### config.mk
export PLATFORM = ihp-sg13g2
export DESIGN_NAME = pu_layer_scheduler
export DESIGN_NICKNAME = d
export VERILOG_FILES = /design/src/rtl/pu_layer_scheduler.sv
export SDC_FILE = /design/constraint.sdc
export NUM_CORES = 1
export LEC_CHECK = 0
export BUFFER_PORTS_ARGS = -buffer_cell sg13g2_buf_2
export CAP_MARGIN = 20
export CORE_MARGIN = 25
export CORE_UTILIZATION = 60
export DETAILED_ROUTE_END_ITERATION = 8
export GPL_ROUTABILITY_DRIVEN = 0
export PLACE_DENSITY = 0.95
export REMOVE_ABC_BUFFERS = 1
export SLEW_MARGIN = 20
export SYNTH_ARGS = -nofsm -noshare
export SYNTH_HDL_FRONTEND = slang
export SYNTH_SLANG_ARGS = --single-unit
export TNS_END_PERCENT = 5
### constraint.sdc
create_clock -name clk -period 2.8 [get_ports clk]
set_clock_uncertainty 0.15 [all_clocks]
set_input_delay 0.56 -clock clk [delete_from_list [all_inputs] [get_ports clk]]
set_output_delay 0.56 -clock clk [all_outputs]
set_load 0.02 [all_outputs]
### src/rtl/pu_layer_scheduler.sv
// Layer sequencer between the top-level start and the PU controller/datapath.
// Reads one config word per layer, issues PU passes and enforces a drain gap between layers.
//
//   state        | meaning
//   -------------+--------------------------------------------------------
//   S_IDLE       | waiting for start
//   S_CFG_RD     | config ROM address presented, waiting one cycle of latency
//   S_CFG_LATCH  | capture {pool, l_type, oc, ic}, reset pass indices and write count
//   S_PASS_START | one-cycle pass_start pulse
//   S_PASS_WAIT  | waiting for pass_done from the PU controller
//   S_PASS_NEXT  | advance ic/oc indices or finish the layer
//   S_DRAIN      | fixed idle interval before the next config read
//   S_DONE       | one-cycle done pulse
module pu_layer_scheduler #(
    parameter int LAYER_ID_W        = 4,
    parameter int LAYER_PARAM_WIDTH = 10,
    parameter int L_TYPE_WIDTH      = 2,
    parameter int WR_CNT_W          = 16,
    parameter int DRAIN_CYCLES      = 100
) (
    input  logic                                           clk,
    input  logic                                           reset,
    input  logic                                           start,
    input  logic [LAYER_ID_W-1:0]                          max_layers,
    output logic [LAYER_ID_W-1:0]                          cfg_addr,
    input  logic [1+L_TYPE_WIDTH+2*LAYER_PARAM_WIDTH-1:0]  cfg_data,
    output logic                                           pass_start,
    input  logic                                           pass_done,
    input  logic                                           write_req,
    output logic [LAYER_ID_W-1:0]                          layer_id,
    output logic [L_TYPE_WIDTH-1:0]                        layer_type,
    output logic                                           pool_en,
    output logic [LAYER_PARAM_WIDTH-1:0]                   ic_idx,
    output logic [LAYER_PARAM_WIDTH-1:0]                   oc_idx,
    output logic [WR_CNT_W-1:0]                            layer_wr_count,
    output logic                                           busy,
    output logic                                           done,
    output logic                                           spurious_done
);

    localparam int CFG_W = 1 + L_TYPE_WIDTH + 2 * LAYER_PARAM_WIDTH;
    localparam int DRN_W = (DRAIN_CYCLES > 1) ? $clog2(DRAIN_CYCLES) : 1;

    typedef enum logic [2:0] {
        S_IDLE,
        S_CFG_RD,
        S_CFG_LATCH,
        S_PASS_START,
        S_PASS_WAIT,
        S_PASS_NEXT,
        S_DRAIN,
        S_DONE
    } state_t;

    state_t                       state, state_nxt;
    logic [LAYER_PARAM_WIDTH-1:0] ic_max, oc_max;
    logic [DRN_W-1:0]             drain_cnt;
    logic                         is_conv;
    logic                         last_pass;
    logic                         drain_tc;
    logic                         grp_clr;
    logic                         wr_clr;

    // Reserved type 3 is issued like a convolution.
    assign is_conv   = (layer_type == L_TYPE_WIDTH'(0)) || (layer_type == L_TYPE_WIDTH'(3));
    assign last_pass = (ic_idx == ic_max) && (oc_idx == oc_max);
    assign drain_tc  = (drain_cnt == '0);
    assign grp_clr   = (state == S_PASS_NEXT) && is_conv && (ic_idx == ic_max) && !last_pass;
    assign wr_clr    = (state == S_CFG_LATCH) || grp_clr;

    assign cfg_addr   = layer_id;
    assign pass_start = (state == S_PASS_START);
    assign busy       = (state != S_IDLE);
    assign done       = (state == S_DONE);

    always_ff @(posedge clk or negedge reset) begin
        if (!reset) state <= S_IDLE;
        else        state <= state_nxt;
    end

    always_comb begin
        state_nxt = state;
        case (state)
            S_IDLE:       if (start) state_nxt = S_CFG_RD;
            S_CFG_RD:     state_nxt = S_CFG_LATCH;
            S_CFG_LATCH:  state_nxt = S_PASS_START;
            S_PASS_START: state_nxt = S_PASS_WAIT;
            S_PASS_WAIT:  if (pass_done) state_nxt = S_PASS_NEXT;
            S_PASS_NEXT:  state_nxt = (is_conv && !last_pass) ? S_PASS_START : S_DRAIN;
            S_DRAIN: begin
                if (drain_tc) state_nxt = (layer_id == max_layers) ? S_DONE : S_CFG_RD;
            end
            S_DONE:       state_nxt = S_IDLE;
            default:      state_nxt = S_IDLE;
        endcase
    end

    always_ff @(posedge clk or negedge reset) begin
        if (!reset) begin
            layer_id   <= '0;
            layer_type <= '0;
            pool_en    <= 1'b0;
            ic_max     <= '0;
            oc_max     <= '0;
            ic_idx     <= '0;
            oc_idx     <= '0;
            drain_cnt  <= '0;
        end else begin
            case (state)
                S_IDLE: begin
                    if (start) layer_id <= '0;
                end
                S_CFG_LATCH: begin
                    ic_max     <= cfg_data[LAYER_PARAM_WIDTH-1:0];
                    oc_max     <= cfg_data[2*LAYER_PARAM_WIDTH-1:LAYER_PARAM_WIDTH];
                    layer_type <= cfg_data[2*LAYER_PARAM_WIDTH+L_TYPE_WIDTH-1:2*LAYER_PARAM_WIDTH];
                    pool_en    <= cfg_data[CFG_W-1];
                    ic_idx     <= '0;
                    oc_idx     <= '0;
                end
                S_PASS_NEXT: begin
                    if (is_conv && !last_pass) begin
                        if (ic_idx < ic_max) begin
                            ic_idx <= ic_idx + LAYER_PARAM_WIDTH'(1);
                        end else begin
                            ic_idx <= '0;
                            oc_idx <= oc_idx + LAYER_PARAM_WIDTH'(1);
                        end
                    end else begin
                        drain_cnt <= DRN_W'(DRAIN_CYCLES - 1);
                    end
                end
                S_DRAIN: begin
                    if (drain_tc) begin
                        if (layer_id != max_layers) layer_id <= layer_id + LAYER_ID_W'(1);
                    end else begin
                        drain_cnt <= drain_cnt - DRN_W'(1);
                    end
                end
                default: ;
            endcase
        end
    end

    // A clear that coincides with a write leaves that write counted.
    always_ff @(posedge clk or negedge reset) begin
        if (!reset) begin
            layer_wr_count <= '0;
        end else if (wr_clr) begin
            layer_wr_count <= write_req ? WR_CNT_W'(1) : '0;
        end else if (write_req && busy && (layer_wr_count != {WR_CNT_W{1'b1}})) begin
            layer_wr_count <= layer_wr_count + WR_CNT_W'(1);
        end
    end

    always_ff @(posedge clk or negedge reset) begin
        if (!reset) begin
            spurious_done <= 1'b0;
        end else if (pass_done && (state != S_PASS_WAIT)) begin
            spurious_done <= 1'b1;
        end else if ((state == S_IDLE) && start) begin
            spurious_done <= 1'b0;
        end
    end

endmodule

==> impl_metrics.json <==
{
  "outcome": "complete, but fails checks",
  "violations": "fanout limit",
  "start_util": 0.6292,
  "dieArea_sq_um": 25670,
  "placed_area_sq_um": 7922,
  "vdd_drop_max_uv": 4387,
  "post-route-period-util": 0.6930,
  "design_area_sq_um": 8346,
  "path_clk_slew_ps": 30,
  "drv_slew": 0,
  "fp.dieH_um": 160.2,
  "post_drt_wl_per_cell_um": 26.89,
  "end_kind": "flop",
  "multi_input_area_sq_um": 3251,
  "routed_wl_um": 14010,
  "grt_pass1_wl_um": 21630,
  "leakage_nw": 250.4,
  "dr.pass1.iters": 4,
  "drt_iter0_drc": 240,
  "cts-root-buf": "buf_4",
  "setup_violations": 0,
  "fill_cells": 541,
  "synth_seq_cells": 74,
  "antenna_cells": 0,
  "grt_max_degree": 17,
  "crit_top_cell": "buf_1",
  "grt_pass1_vias": 3284,
  "crit_path_max_incr_delay_ps": 250,
  "maxSlewHeadroom": 0.8799,
  "yosys-top-cells-area": "dfrbpq_1 50%, mux2_1 6.7%, xor2_1 4.8%, nor2_1 4.5%, xnor2_1 4.4%",
  "cp.required_ps": 2860,
  "crit_slowest_cell": "dfrbpq_1",
  "path_cells": "nor2b_1 -> nand2b_1 -> buf_1 -> nand4_1 -> o21ai_1 -> buf_1 -> nor4_1 -> xnor2_1 -> nor2_1",
  "num_vias": 3237,
  "crit_type": "flop to flop",
  "drv_fanout": 1,
  "overflow": 0,
  "grt_util_metal3": 0.1170,
  "synth_top_cell_by_area": "dfrbpq_1",
  "worst_slew_pin_slew_ps": 301.2,
  "area_growth_pct": 14.51,
  "maxCapViolCount": 0,
  "post_cts_resized": 0,
  "antenna_found_initial": 0,
  "ys_seq_area_frac": 0.4974,
  "rsz0062_at_grt": "false",
  "fin_crit_ps": 1940,
  "ff_latch_area_sq_um": 3625,
  "clock.fmax_ghz": 0.5154,
  "htreeDepth": 4,
  "drt-vias-per-instance": 6.213,
  "synth.avg_cell_area_sq_um": 17.44,
  "synth_top_area_frac": 0.4974,
  "hold_buffers": 0,
  "fp.dieW_um": 160.2,
  "core_sq_um": 11580,
  "hold_class": "flop to flop",
  "io_buffers": 82,
  "yosysWarnings": 1,
  "critPathArrivalTime_ps": 2000,
  "cp_max_fo": 8,
  "drive_gt1_frac": 0.2111,
  "clockBufferDepth": 2,
  "antenna_left": 0,
  "mostFrequentLayoutCells": "83 x buf_2, 74 x dfrbpq_1, 45 x nor2_1, 27 x mux2_1, 26 x buf_1",
  "hold_viol": 0,
  "placementRows": 28,
  "grtUsagemetal2": 0.1865,
  "nets": 549,
  "synth_area_sq_um": 7288,
  "critPathLaunchType": "flop",
  "tapCellCount": 0,
  "cts_inserted_buffers": 17,
  "io_pins": 83,
  "hpwlAfterDp_um": 11070,
  "ys_types": 32,
  "setup_tns_ps": 0,
  "top_usage_layer": "Metal2",
  "clock_latency_ps": 330,
  "remaining_drc_errors": 0,
  "pwr_density_cell_nw_per_um2": 453.5,
  "synth_cells": 418,
  "cts_tree": "built",
  "grtUsagemetal4": 0,
  "cts_num_sinks": 74,
  "grtUsageTotal": 0.07397,
  "cts_setup_buffers": 0,
  "final_common_cell": "buf_2"
}
## cell families (layout without fill, tap and decap cells)
kind of cell / Yosys count / after routing / synth area share
simple gates: 169 / 169 / 0.2091
flops: 74 / 74 / 0.4974
compound gates: 54 / 54 / 0.07816
buf+inv: 48 / 151 / 0.05651
xor+xnor: 46 / 46 / 0.09161
mux: 27 / 27 / 0.06722
## report_power, final
part / internal (mW) / total [mW] / switching [mW]
sequential: 1.87 / 2.08 / 0.214
clock: 0.437 / 0.713 / 0.277
combinational: 0.465 / 0.990 / 0.526
## sequential cells by signal, summed over array words and instances, names as in the netlist
name            cells
oc_idx             10
pool_en             1
cfg_addr            4
state               3
layer_wr_count     16
ic_max             10
spurious_done       1
oc_max             10
layer_type          2
ic_idx             10
drain_cnt           7
## Yosys cell counts
cell type and number:
and4_1 2, buf_2 7, nor2b_2 4, buf_1 14, dfrbpq_1 74, a221oi_1 5, xnor2_1 22, and3_1 7
mux2_1 27, inv_1 19, nand4_1 9, nor3_1 11, nand3_1 19, buf_4 5, xor2_1 24, nand3b_1 3
and2_1 9, nand2b_1 13, o21ai_1 25, a22oi_1 2, a21o_1 6, a21oi_1 11, nand2_1 24, a21oi_2 5
nor2b_1 9, buf_8 3, nand2_2 1, or3_1 2, nor4_1 7, or2_1 1, or4_1 3, nor2_1 45
## routing by layer
layer	share of wire	wire length, um
Metal2	0.52	7288
Metal3	0.45	6323
Metal4	0.028	398
Metal5	0	0
## final timing paths
kind,from,end,slack (ps),cells past startpoint
min in group asynchronous,reset,oc_idx[7]$_DFFE_PN0P_,300,1
worst min register to register,drain_cnt[3]$_DFFE_PN0P_,drain_cnt[3]$_DFFE_PN0P_,150,1
worst max register to register,state[1]$_DFFE_PN0P_,ic_idx[6]$_DFFE_PN0P_,860,9
worst min-delay path,drain_cnt[3]$_DFFE_PN0P_,drain_cnt[3]$_DFFE_PN0P_,150,1
worst max-delay path,state[1]$_DFFE_PN0P_,ic_idx[6]$_DFFE_PN0P_,860,9
max in group asynchronous,reset,layer_type[0]$_DFFE_PN0P_,1540,4
## worst max-delay path, delay by kind of cell, from the launching register on
family                    cells  cell delay [ps]
DFF                           1              250
AOI/OAI and AO/OA             1              120
and+or+nand+nor               5              800
xor gates and xnor gates      1              140
buffers and inverters         2              370
## cell type report
| type | instances | area share |
|---|---|---|
| Clock buffer | 17 | 0.04696 |
| Clock inverter | 6 | 0.003913 |
| Inverter | 19 | 0.01239 |
| Multi-Input combinational cell | 296 | 0.3896 |
| Sequential cell | 74 | 0.4343 |
| Timing Repair Buffer | 109 | 0.1128 |
## per-stage QoR
stage               setup WS (ps)  hold WS, ps  utilization  total power [mW]  instances
floorplan                   805.0        121.5            -             2.736        389
global placement            972.2        134.4       0.6839             3.013        498
detailed placement          889.4        139.3       0.6839             3.078        498
CTS                         866.9        149.8       0.7206             3.797        521
global route                701.3        165.2       0.7206             3.973        521
finish                      859.7        148.4       0.7206             3.785        521
Note: power is estimated with default switching activity, not from simulation.
